`config.mk`:
```
export PLATFORM = ihp-sg13g2
export DESIGN_NAME = i2s_sample_tx
export DESIGN_NICKNAME = d
export VERILOG_FILES = /design/src/rtl/i2s_sample_tx.sv
export SDC_FILE = /design/constraint.sdc
export NUM_CORES = 1
export LEC_CHECK = 0
export BUFFER_PORTS_ARGS = -buffer_cell sg13g2_buf_2
export CORE_MARGIN = 20
export CORE_UTILIZATION = 36
export CTS_BUF_LIST = sg13g2_buf_4
export DETAILED_ROUTE_END_ITERATION = 10
export MAX_ROUTING_LAYER = Metal4
export PLACE_DENSITY = 0.55
export SLEW_MARGIN = 20
export SYNTH_ARGS = -nofsm -noshare
export SYNTH_HDL_FRONTEND = slang
export SYNTH_SLANG_ARGS = --single-unit
```
`constraint.sdc`:
```
create_clock -name clk -period 1.85 [get_ports clk]
set_input_delay 0.185 -clock clk [delete_from_list [all_inputs] [get_ports clk]]
set_output_delay 0.185 -clock clk [all_outputs]
set_load 0.01 [all_outputs]
```
`src/rtl/i2s_sample_tx.sv`:
```
// i2s_sample_tx
//   Sink end of the SID audio output path. Holds one pending signed 16-bit
//   stereo sample and serialises it to an external I2S DAC, MSB first, left
//   word in slots 0..15 and right word in slots 16..31 of a 32-slot frame.
//   A one-cycle oFrame pulse on every frame load acts as the sample-rate
//   clock enable for the upstream filter chain.
//
// Parameters
//   CLK_DIV    clk cycles per BCLK half-period (>= 2).
//
// Ports
//   clk        system clock, all logic on posedge
//   rstn       synchronous active-low reset
//   iLeft      signed left sample
//   iRight     signed right sample
//   iValid     one-cycle capture strobe for iLeft/iRight
//   oFrame     one-cycle pulse on each frame load (sample request)
//   oBclk      I2S bit clock
//   oLrclk     I2S word select, 0 = left
//   oSdata     I2S serial data, MSB first
//   oUnderrun  one-cycle pulse: a frame loaded with no new sample
//   oOverrun   one-cycle pulse: a pending sample was overwritten unconsumed
//
// Configuration macro
//   I2S_LEFT_JUSTIFIED_EN  when defined, word select changes together with
//                          the MSB (left-justified) instead of one BCLK early.

module i2s_sample_tx #(
  parameter int CLK_DIV = 4
) (
  input  logic        clk,
  input  logic        rstn,
  input  logic [15:0] iLeft,
  input  logic [15:0] iRight,
  input  logic        iValid,
  output logic        oFrame,
  output logic        oBclk,
  output logic        oLrclk,
  output logic        oSdata,
  output logic        oUnderrun,
  output logic        oOverrun
);

  localparam int          DW      = (CLK_DIV > 2) ? $clog2(CLK_DIV) : 1;
  localparam logic [DW-1:0] DIV_MAX = DW'(CLK_DIV - 1);
  localparam logic [DW-1:0] DIV_ONE = DW'(1);

  logic [DW-1:0] div_q,       div_d;
  logic          bclk_q,      bclk_d;
  logic [4:0]    slot_q,      slot_d;
  logic [31:0]   shift_q,     shift_d;
  logic [31:0]   last_q,      last_d;
  logic [15:0]   pendL_q,     pendL_d;
  logic [15:0]   pendR_q,     pendR_d;
  logic          pendValid_q, pendValid_d;
  logic          lrclk_q,     lrclk_d;
  logic          sdata_q,     sdata_d;
  logic          frame_q,     frame_d;
  logic          underrun_q,  underrun_d;
  logic          overrun_q,   overrun_d;

  logic          divWrap;
  logic          fallEv;
  logic          loadEv;
  logic [4:0]    slotNext;
  logic          lrNext;
  logic [31:0]   loadWord;

  // Word select for the slot being entered. Standard I2S leads the data by
  // one BCLK, so it looks one slot ahead.
`ifdef I2S_LEFT_JUSTIFIED_EN
  assign lrNext = slotNext[4];
`else
  logic [4:0] slotAhead;
  assign slotAhead = slotNext + 5'd1;
  assign lrNext    = slotAhead[4];
`endif

  assign divWrap  = (div_q == DIV_MAX);
  assign fallEv   = divWrap & bclk_q;
  assign slotNext = slot_q + 5'd1;
  assign loadEv   = fallEv & (slotNext == 5'd0);
  // With nothing pending, the previous word is repeated rather than muting.
  assign loadWord = pendValid_q ? {pendL_q, pendR_q} : last_q;

  // Next-state logic: BCLK divider, slot/shift sequencing, frame load and
  // sample capture. Capture coincident with a load lands in the freshly
  // emptied holding register, so it is not an overrun.
  always_comb begin
    div_d       = div_q + DIV_ONE;
    bclk_d      = bclk_q;
    slot_d      = slot_q;
    shift_d     = shift_q;
    last_d      = last_q;
    pendL_d     = pendL_q;
    pendR_d     = pendR_q;
    pendValid_d = pendValid_q;
    lrclk_d     = lrclk_q;
    sdata_d     = sdata_q;
    frame_d     = 1'b0;
    underrun_d  = 1'b0;
    overrun_d   = 1'b0;

    if (divWrap) begin
      div_d  = '0;
      bclk_d = ~bclk_q;
    end

    if (fallEv) begin
      slot_d  = slotNext;
      lrclk_d = lrNext;
      if (loadEv) begin
        // The loaded MSB bypasses straight to the output for slot 0.
        shift_d     = loadWord;
        last_d      = loadWord;
        sdata_d     = loadWord[31];
        frame_d     = 1'b1;
        underrun_d  = ~pendValid_q;
        pendValid_d = 1'b0;
      end else begin
        shift_d = {shift_q[30:0], 1'b0};
        sdata_d = shift_q[30];
      end
    end

    if (iValid) begin
      pendL_d     = iLeft;
      pendR_d     = iRight;
      pendValid_d = 1'b1;
      overrun_d   = pendValid_q & ~loadEv;
    end
  end

  // State register with synchronous active-low reset; reset aborts any
  // frame in progress and clears both the pending and last-sent words.
  always_ff @(posedge clk) begin
    if (!rstn) begin
      div_q       <= '0;
      bclk_q      <= 1'b0;
      slot_q      <= 5'd31;
      shift_q     <= '0;
      last_q      <= '0;
      pendL_q     <= '0;
      pendR_q     <= '0;
      pendValid_q <= 1'b0;
      lrclk_q     <= 1'b0;
      sdata_q     <= 1'b0;
      frame_q     <= 1'b0;
      underrun_q  <= 1'b0;
      overrun_q   <= 1'b0;
    end else begin
      div_q       <= div_d;
      bclk_q      <= bclk_d;
      slot_q      <= slot_d;
      shift_q     <= shift_d;
      last_q      <= last_d;
      pendL_q     <= pendL_d;
      pendR_q     <= pendR_d;
      pendValid_q <= pendValid_d;
      lrclk_q     <= lrclk_d;
      sdata_q     <= sdata_d;
      frame_q     <= frame_d;
      underrun_q  <= underrun_d;
      overrun_q   <= overrun_d;
    end
  end

  assign oFrame    = frame_q;
  assign oBclk     = bclk_q;
  assign oLrclk    = lrclk_q;
  assign oSdata    = sdata_q;
  assign oUnderrun = underrun_q;
  assign oOverrun  = overrun_q;

endmodule

```
[Word level (Yosys, flattened, before mapping)]
Index checks and enable logic that the tools add are counted.
Storage, ports and cells
  bits in registers: 109
  bits in latches: 0
  memory bits (writable): 0
  bits in read-only memories: 0
  bits of input ports: 35
  output and inout port bits: 6
  word-level logic and storage cells: 40
  memories kept: 0
Cells by class
  add/subtract/negate cells: 3
  multipliers: 0
  div/mod/pow operators: 0
  magnitude comparators: 0
  equality and inequality tests: 1
  shift-type cells: 0
  muxes and demuxes: 7
  bitwise logic cells: 7
  reductions and logical operators: 9
Operators by type and width (count)
  $mux 32: 1
  $mux 31: 1
  $add 5x1->5 const B: 2
  $reduce_and 2->1: 4
  $logic_not 5->1: 1
  $mux 1: 5
  $not 1->1: 4
  $reduce_bool 2->1: 2
  $and 1x1->1: 3
  $reduce_and 3->1: 1
  $add 2x1->2 const B: 1
  $eq 2x2->1 const B: 1
  $reduce_or 2->1: 1

[Longest topological paths before layout]
Gate-level depths: netlist of run 1.
  depth after elaboration: 6
  gate-level depth with buffers: 7
  depth with buffers taken out: 4

[Worst setup path before layout of run 1]
Ideal clock, no wire load.
  path type: reg-to-reg
  start: register bclk_q, in the netlist oBclk
  end: register last_q[10]
  library setup time: 0.127 ns
  data arrival time: 0.838 ns
  data required time: 1.723 ns
  setup slack: 0.885 ns
  stages on the path, launching flop included: 8
  buffers on the path: 3
  clock period less this slack: 0.965 ns
  cells stage by stage: dfrbpq_1 > nand3_1 > buf_4 > nor3_2 > buf_8 > buf_8 > nand3_1 > o21ai_1
Between the ends
  longest elaborated chain between the ends: 3
Ends and longest elaborated chain
  start, declared: RTL line 49  | logic bclk_q, bclk_d;
  start signal, assigned: RTL line 153  | bclk_q <= bclk_d;
  $and 1x1->1 (*): RTL line 80  | assign fallEv = divWrap & bclk_q;
  $and 1x1->1: RTL line 82  | assign loadEv = fallEv & (slotNext == 5'd0);
  $reduce_and 2->1 (no line) (*)
  end signal, assigned: RTL line 156  | last_q <= last_d;
  end, declared: RTL line 52  | logic [31:0] last_q, last_d;
Every way passes the cells marked *; elsewhere a longest branch is shown, timed or not.
A chain may end at the register's enable or synchronous reset.

[Worst setup path in the final report of run 1]
  start: register div_q[0]
  end: register shift_q[19]
Between the ends
  longest elaborated chain between the ends: 4
Ends and longest elaborated chain
  start, declared: RTL line 48  | logic [DW-1:0] div_q, div_d;
  start signal, assigned: RTL line 152  | div_q <= div_d;
  $eq 2x2->1 (*): RTL line 79  | assign divWrap = (div_q == DIV_MAX);
  $and 1x1->1 (*): RTL line 80
  $and 1x1->1: RTL line 82
  $mux 31: RTL line 112  | if (loadEv) begin
  end signal, assigned: RTL line 155  | shift_q <= shift_d;
  end, declared: RTL line 51  | logic [31:0] shift_q, shift_d;
Marked as above.

==> results of run 1 <==
power groups by stage:
stage / combinational (uW) / sequential [uW] / clock (uW)
floorplan: 167 / 3270 / 0
global placement: 229 / 3280 / 0
detailed placement: 232 / 3280 / 0
CTS: 233 / 3230 / 872
global route: 264 / 3230 / 946
finish: 235 / 3230 / 825
through the flow:
step / hold WS [ns] / setup WS, ns
after detailed placement: 0.293 / 0.384
after global routing: 0.0221 / 0.211
after floorplan: 0.272 / 0.885
final: 0.0565 / 0.355
after global placement: 0.283 / 0.440
after CTS: 0.0275 / 0.357
synthesized netlist by cell type:
cell,instances
a21oi_1,41
and2_1,2
and3_1,1
buf_1,28
buf_2,15
buf_4,2
buf_8,7
dfrbpq_1,109
inv_1,2
mux2_1,32
nand2_1,61
nand2b_1,37
nand3_1,85
nand4_1,42
nor2_1,17
nor3_1,25
nor3_2,1
o21ai_1,20
or2_1,1
tiehi,1
xnor2_1,3
xor2_1,2
logic make-up after synthesis:
logic type	after synthesis	share of synthesized area, %
AND/OR/NAND/NOR	272	25.4
buffers and inverters	54	5.72
AO/OA/AOI/OAI	61	5.82
multiplexers	32	6.10
other	1	0.0763
flip-flops	109	56.1
XOR/XNOR	5	0.763
final timing paths:
kind	startpoint	end	cells after the start
max reg2reg	div_q[0]	shift_q[19]	8
max	div_q[0]	shift_q[19]	8
min	iLeft[3]	pendL_q[3]	3
min reg2reg	last_q[8]	last_q[8]	2
flip-flops by register name, indices dropped and copies added, names as in the netlist:
name,count
oUnderrun,1
last_q,32
shift_q,31
oSdata,1
pendL_q,16
pendValid_q,1
oLrclk,1
pendR_q,16
oOverrun,1
oFrame,1
slot_q,5
div_q,2
oBclk,1
worst min-delay path: stages:
cell and delay (ns):
buf_2 0.06, nand2_1 0.03, a21oi_1 0.05
routing by layer:
metal   vias to the layer above  wire (um)  track usage [%]
Metal1                     2230          -                -
Metal2                     1835       8300             12.9
Metal3                       54       7840             9.58
Metal4                        0        174                0
Metal5                        -          0                -
area by class of cell:
type	instances	area [sq um]
Tie cell	109	791
Fill cell	1591	14800
Timing Repair Buffer	115	920
Sequential cell	109	5340
Clock buffer	17	247
Multi-Input combinational cell	370	3620
Inverter	2	10.9
Clock inverter	3	16.3
==> results.py, run 1 <==
metrics = {
    "run_status": {
        "status": "finished, violations left",
        "violations": "fanout limit",
    },
    "layout": {
        "fin_area_sq_um": 10900,
        "area_delta_synth_final_pct": 15.1,
        "layout.cells.non_filler": 725,
        "final_cell_mix": "dfrbpq_1 (109), tiehi (109), nand3_1 (85), buf_1 (71), nand2_1 (61)",
        "layout-drive-gt1-share_pct": 8.55,
        "antenna_cells": 0,
        "layout.nets": 759,
        "final_util_pct": 42.5,
    },
    "power_and_ir_drop": {
        "seqPwrFrac_pct": 75.3,
        "p_sw_uw": 638,
        "switching_share_pct": 14.9,
        "p_leak_uw": 0.963,
        "p_int_uw": 3650,
        "clkPwrFrac_pct": 19.2,
        "irDropWorstVdd_mv": 4.89,
        "power_frac_comb_pct": 5.5,
        "power.density_nw_per_um2": 392,
        "power.total_uw": 4290,
    },
    "placement": {
        "portBuffers": 40,
        "hpwl_mm": 12.8,
        "place_area_sq_um": 10700,
        "place.gp.congestion": 0.630,
        "place_inst": 705,
    },
    "detailed_routing": {
        "num_vias": 4119,
        "drc": 0,
        "drt_pass1_iterations": 4,
        "ant_nets": 0,
        "routed_wl_mm": 16.3,
        "avgRoutedWirePerCell_um": 22.5,
        "vias_per_cell": 5.68,
        "first_iter_violations": 186,
    },
    "timing": {
        "drv_slew": 0,
        "drv_fanout": 1,
        "skew_ns": 0.00593,
        "setup_viol_count_final": 0,
        "finalSetupTns_ns": 0,
        "grt_setup_unrepaired": "no",
        "tightestPinTransition_ns": 0.311,
        "fin_crit_sh_pct": 80.8,
        "max_freq_mhz": 669,
        "hold_viol_final": 0,
        "min_period_ns": 1.49,
        "maxSlewHeadroom_pct": 87.6,
    },
    "synth": {
        "yosysSeqAreaShare_pct": 56.1,
        "synth_top_area_share_pct": 56.1,
        "synth_cell_types": 22,
        "yosysWarningCount": 1,
        "syn_avg_cell_area_sq_um": 17.8,
        "syn_area_sq_um": 9510,
        "ys_ff_latch": 109,
        "yosysTopAreaCell": "dfrbpq_1",
        "synth_cells": 534,
        "synth_area_leaders": "dfrbpq_1 (56%), nand3_1 (8.1%), mux2_1 (6.1%)",
    },
    "global_route": {
        "antenna_found_initial": 0,
        "grt_max_degree": 17,
        "gr-total-overflow": 0,
        "gr-usage-all-layers_pct": 7.67,
        "grt_pass1_vias": 4524,
        "grt_pass1_wl_mm": 27.0,
    },
    "critical_path": {
        "crit_family": "buffers and inverters",
        "crit_path_end_kind": "flop",
        "worstPathCellList": "nand3_1 > buf_1 > buf_1 > buf_1 > buf_1 > buf_1 > nand3_1 > nand3_1",
        "slowest_stage": "dfrbpq_1",
        "crit_buf_inv": 5,
        "critPathMaxStageDelay_ns": 0.22,
        "crit_arrival_ns": 1.68,
        "crit_required_ns": 2.03,
        "crit_top_cell": "buf_1",
        "critPathMaxFanout": 8,
        "rrSetupSlack_ns": 0.36,
        "start_kind": "flop",
        "worstSetupPathType": "reg2reg",
    },
    "floorplan": {
        "rows": 42,
        "taps": 0,
        "die_area_sq_um": 41000,
        "die_y_um": 203,
        "die_w_um": 203,
        "start_util_pct": 36.9,
        "coreArea_sq_um": 25800,
        "num_io_pins": 41,
    },
    "clock_network": {
        "postCtsSetupBuffers": 0,
        "post_cts_resized": 0,
        "h-tree-depth": 4,
        "clock_latency_ns": 0.30,
        "cts.sinks": 109,
        "cts_hold_buffers": 0,
        "cts_buffers": 17,
        "clk_path_buf_depth": 2,
        "cts_root_buf": "buf_4",
        "clkSlewWorstSetupHoldPaths_ns": 0.05,
        "cts_tree": "done",
    },
    "job": {
        "max_cap_viol_count": 0,
    },
    "hold_path": {
        "holdCritPathClass": "in2reg",
    },
}
Power figures use the tool's default switching activity.
==> run 2: changes to the inputs <==
clock period = 1.4 ns   (was 1.85 ns; I/O delays follow)
==> run 2 against run 1 <==
The flow still finishes with violations (fanout limit). Global-route usage about the same. Final cell count up 4.7%. Setup slack worse by 0.13 ns. Clock power up 33%. Critical endpoint is now last_q[29]. Largest cell class unchanged. Clock skew up 0.0018 ns. Sequential power up 32%.
==> results.py, run 2 (synthesis results as in run 1) <==
metrics = {
    "critical_path": {
        "crit_path_end_kind": "flop",
        "critPathMaxFanout": 8,
        "r2r-start": "div_q[0]",
        "start_kind": "flop",
        "crit_arrival_ns": 1.36,
        "worstSetupPathType": "reg2reg",
        "crit_required_ns": 1.58,
        "cp-startpoint": "div_q[0]",
    },
    "detailed_routing": {
        "vias_per_cell": 5.51,
        "wl_metal3_mm": 7.72,
        "route.metal4.wl_um": 152,
        "num_vias": 4184,
        "ant_nets": 0,
        "first_iter_violations": 212,
        "drt-metal2-wl_mm": 8.78,
        "routed_wl_mm": 16.6,
        "dr.max_layer_used": "Metal4",
        "drt_pass1_iterations": 4,
        "drc": 0,
        "avgRoutedWirePerCell_um": 21.9,
    },
    "floorplan": {
        "coreArea_sq_um": 25800,
        "die_area_sq_um": 41000,
        "die_w_um": 203,
        "num_io_pins": 41,
        "die_y_um": 203,
        "start_util_pct": 36.9,
        "rows": 42,
        "taps": 0,
    },
    "clock_network": {
        "clkSlewWorstSetupHoldPaths_ns": 0.05,
        "clock_latency_ns": 0.30,
        "cts_buffers": 17,
        "clk_path_buf_depth": 2,
        "h-tree-depth": 4,
        "cts.sinks": 109,
        "cts_tree": "done",
        "cts_root_buf": "buf_4",
    },
    "run_status": {
        "status": "finished, violations left",
        "violations": "fanout limit",
    },
    "timing": {
        "drv_fanout": 1,
        "setup_viol_count_final": 0,
        "finalSetupTns_ns": 0,
        "maxSlewHeadroom_pct": 90.7,
        "tightestPinTransition_ns": 0.234,
        "hold_viol_final": 0,
        "skew_ns": 0.00777,
        "fin_crit_sh_pct": 84.1,
        "drv_slew": 0,
        "min_period_ns": 1.18,
        "grt_setup_unrepaired": "no",
        "max_freq_mhz": 849,
    },
    "power_and_ir_drop": {
        "switching_share_pct": 15.1,
        "p_leak_uw": 0.936,
        "irDropWorstVdd_mv": 7.04,
        "seqPwrFrac_pct": 74.5,
        "clkPwrFrac_pct": 19.2,
        "p_sw_uw": 864,
        "power.density_nw_per_um2": 500,
        "power_frac_comb_pct": 6.2,
        "p_int_uw": 4870,
        "power.total_uw": 5740,
    },
    "hold_path": {
        "holdCritPathClass": "in2reg",
        "worstHoldStart": "iLeft[2]",
    },
    "layout": {
        "largest_reg_flops": 32,
        "top_register": "last_q",
        "layout.nets": 793,
        "fin_area_sq_um": 11500,
        "final_cell_mix": "dfrbpq_1 (109), tiehi (109), nand3_1 (85), buf_1 (74), nand2_1 (61)",
        "antenna_cells": 0,
        "largestRegisters": "last_q (32), shift_q (31)",
        "layout-drive-gt1-share_pct": 8.83,
        "area_delta_synth_final_pct": 20.6,
        "final_util_pct": 44.5,
    },
    "global_route": {
        "gr-total-overflow": 0,
        "grt_pass1_wl_mm": 26.8,
        "gr-usage-all-layers_pct": 7.66,
        "grt_pass1_vias": 4325,
        "antenna_found_initial": 0,
        "grt_max_degree": 17,
    },
    "job": {
        "max_cap_viol_count": 0,
    },
    "placement": {
        "hpwl_mm": 12.8,
        "place_area_sq_um": 10800,
        "portBuffers": 40,
        "place.gp.congestion": 0.624,
    },
}
## run 2: final cells by class
type / instances / area, sq um
clock inverter: 3 / 16.3
timing repair buffer: 149 / 1450
tie: 109 / 791
sequential: 109 / 5340
multi-input combinational: 370 / 3620
clock buffer: 17 / 247
fill: 1584 / 14300
inverter: 2 / 10.9
## run 2: path summary, 6_finish.rpt
check	end	slack (ns)	cells after the start
max	last_q[29]	0.22	6
min	pendL_q[2]	0.02	3
max reg2reg	last_q[29]	0.22	6
min reg2reg	last_q[16]	0.30	2
## run 2: metal layers
layer,up-vias,track usage [%]
Metal4,0,0
Metal1,2297,-
Metal2,1856,13.3
Metal3,31,9.23
Metal5,-,-
## run 2: metrics by stage
stage | worst slack [ns] | hold WS, ns | cells
5_1_grt | 0.0878 | 0.00307 | 759
2_1_floorplan | 0.435 | 0.250 | 642
3_3_place_gp | 0.250 | 0.287 | 713
3_5_place_dp | 0.227 | 0.289 | 713
6_report | 0.223 | 0.0238 | 759
4_1_cts | 0.205 | 0.0000510 | 744
## run 2: critical path: stages (launching register included)
cell	delay, ns
dfrbpq_1	0.24
nand3_1	0.14
buf_1	0.17
buf_1	0.15
buf_1	0.16
nor3_1	0.14
nor3_1	0.06
## run 2: power groups by stage
stage	sequential (uW)	clock, uW	combinational (uW)
global placement	4340	0	304
floorplan	4320	0	221
detailed placement	4340	0	309
CTS	4270	1150	328
global route	4270	1250	398
finish	4270	1100	358
## run 2: repair_timing
| action | in CTS | in global routing |
|---|---|---|
| gates resized for setup | 0 | 0 |
| hold buffers | 11 | 15 |
| hold endpoints to repair | 11 | 15 |
| setup buffers | 0 | 0 |
| setup endpoints to repair | 0 | 0 |
==> run 3: changes to the inputs <==
clock period = 1.2 ns   (was 1.4 ns; I/O delays follow)
==> run 3 against run 2 <==
The run still ends with fanout limit unresolved. Worst hold slack better by 0.094 ns. Setup slack got worse by 0.13 ns. Sequential share of layout area decreased by 0.90 points. Clock skew is 0.0010 ns lower. Design area up 2.0%. Final cell count increased by 2.4%. Utilization grew 0.91 points. Combinational power up 26%. Global-route usage increased by 0.22 points. First-iteration DRC count decreased by 15%. Routed wire length is 1.6% higher. Highest routed layer unchanged.
==> results.py, run 3 (synthesis results as in run 1) <==
metrics = {
    "run_status": {
        "status": "finished, violations left",
        "violations": "fanout limit",
    },
    "power_and_ir_drop": {
        "p_leak_uw": 0.929,
        "clkPwrFrac_pct": 19.2,
        "power_frac_comb_pct": 6.7,
        "p_int_uw": 5710,
        "seqPwrFrac_pct": 74.1,
        "p_sw_uw": 1010,
        "power.density_nw_per_um2": 574,
        "switching_share_pct": 15.1,
        "power.total_uw": 6720,
        "irDropWorstVdd_mv": 7.82,
    },
    "timing": {
        "setup_viol_count_final": 0,
        "maxSlewHeadroom_pct": 91.8,
        "min_period_ns": 1.11,
        "tightestPinTransition_ns": 0.206,
        "grt_setup_unrepaired": "yes",
        "finalSetupTns_ns": 0,
        "drv_fanout": 1,
        "hold_viol_final": 0,
        "skew_ns": 0.00676,
        "drv_slew": 0,
        "max_freq_mhz": 904,
        "fin_crit_sh_pct": 92.2,
    },
    "clock_network": {
        "cts_buffers": 17,
        "clock_latency_ns": 0.30,
        "clk_path_buf_depth": 2,
        "cts_tree": "done",
        "cts.sinks": 109,
        "clkSlewWorstSetupHoldPaths_ns": 0.05,
        "h-tree-depth": 4,
        "cts_root_buf": "buf_4",
    },
    "critical_path": {
        "crit_required_ns": 1.37,
        "slowest_stage": "dfrbpq_1",
        "start_kind": "flop",
        "crit_arrival_ns": 1.28,
        "worstSetupPathType": "reg2reg",
        "crit_buf_inv": 2,
        "critPathMaxStageDelay_ns": 0.21,
        "crit_family": "simple AND/OR/NAND/NOR gates",
        "worstPathCellList": "nand3_1 > nor3_2 > buf_4 > buf_2 > nand3_1 > nand3_1",
        "critPathMaxFanout": 8,
        "crit_path_end_kind": "flop",
        "crit_top_cell": "nand3_1",
    },
    "placement": {
        "portBuffers": 40,
        "place_inst": 724,
        "hpwl_mm": 13.2,
        "place.gp.congestion": 0.627,
    },
    "layout": {
        "layout_commonest_cell": "tiehi",
        "largest_reg_flops": 32,
        "largestRegisters": "last_q (32), shift_q (31)",
        "layout.nets": 811,
        "layout.cells.non_filler": 777,
        "fillers": 1551,
        "layout-drive-gt1-share_pct": 10.8,
        "final_cell_mix": "tiehi (109), dfrbpq_1 (107), nand3_1 (85), buf_1 (72), nand2_1 (60)",
        "top_register": "last_q",
        "area_delta_synth_final_pct": 23.1,
        "antenna_cells": 0,
    },
    "detailed_routing": {
        "wl_metal3_mm": 7.82,
        "avgRoutedWirePerCell_um": 21.8,
        "drt_pass1_iterations": 4,
        "route.metal4.wl_um": 181,
        "routed_wl_mm": 16.9,
        "ant_nets": 0,
        "drt-metal2-wl_mm": 8.92,
        "num_vias": 4273,
        "drc": 0,
        "first_iter_violations": 180,
        "vias_per_cell": 5.50,
    },
    "global_route": {
        "gr-total-overflow": 0,
        "grt_max_degree": 17,
        "gr-usage-all-layers_pct": 7.89,
        "grt_pass1_vias": 4513,
        "antenna_found_initial": 0,
        "grt_pass1_wl_mm": 27.8,
    },
    "floorplan": {
        "start_util_pct": 36.9,
        "die_area_sq_um": 41000,
        "num_io_pins": 41,
        "coreArea_sq_um": 25800,
        "taps": 0,
        "rows": 42,
        "die_w_um": 203,
        "die_y_um": 203,
    },
    "hold_path": {
        "holdCritPathClass": "in2reg",
    },
    "job": {
        "max_cap_viol_count": 0,
    },
}
run 3: cell count changes in the layout (fill, tap and decap cells not counted), sizes merged:
| cell | delta |
|---|---|
| buf | +12 |
| dlygate4sd3 | +6 |
run 3: stage by stage:
stage	util [%]	area, sq um	setup WS [ns]	hold slack (ns)
6_report	45.5	11700	0.0935	0.118
5_1_grt	45.5	11700	-0.0274	0.104
4_1_cts	45.4	11700	0.0304	0.107
3_5_place_dp	42.3	10900	0.0611	0.289
3_3_place_gp	42.3	10900	0.0940	0.284
2_1_floorplan	-	10300	0.235	0.230
run 3: final timing paths:
kind              slack [ns]  cells past startpoint  startpoint           to
hold / removal          0.12                      4        rstn  pendValid_q
setup reg to reg        0.09                      6       oBclk  shift_q[18]
setup / recovery        0.09                      6       oBclk  shift_q[18]
hold reg to reg         0.30                      2  last_q[21]   last_q[21]
run 3: tightest hold or removal path: stages:
cell     delay, ns
buf_2         0.08
buf_8         0.09
nand2_1       0.04
o21ai_1       0.05
run 3: final cells by class:
type / count / area [sq um] / share of cell area, %
Clock buffer: 17 / 247 / 2.11
Clock inverter: 3 / 16.3 / 0.139
Inverter: 2 / 10.9 / 0.0930
Multi-Input combinational cell: 370 / 3620 / 30.9
Sequential cell: 109 / 5340 / 45.6
Tie cell: 109 / 791 / 6.76
Timing Repair Buffer: 167 / 1680 / 14.3
run 3: metal layers:
metal / up-vias / share of wire, % / track usage (%)
Metal1: 2342 / - / -
Metal2: 1883 / 53 / 13.7
Metal3: 48 / 46 / 9.47
Metal4: 0 / 1.1 / 0
Metal5: - / 0 / -
run 3: power groups by stage:
stage               sequential (uW)  combinational (uW)  clock, uW
floorplan                      5040                 257          0
global placement               5050                 377          0
detailed placement             5060                 382          0
CTS                            4980                 445       1360
global route                   4980                 500       1470
finish                         4980                 450       1290
run 3: repair_timing:
| action | CTS | global route |
|---|---|---|
| endpoints found under the hold margin | 32 | 0 |
| resized for setup | 0 | 6 |
| endpoints found under the setup margin | 0 | 22 |
| hold buffers | 32 | 0 |
| setup buffers | 0 | 1 |
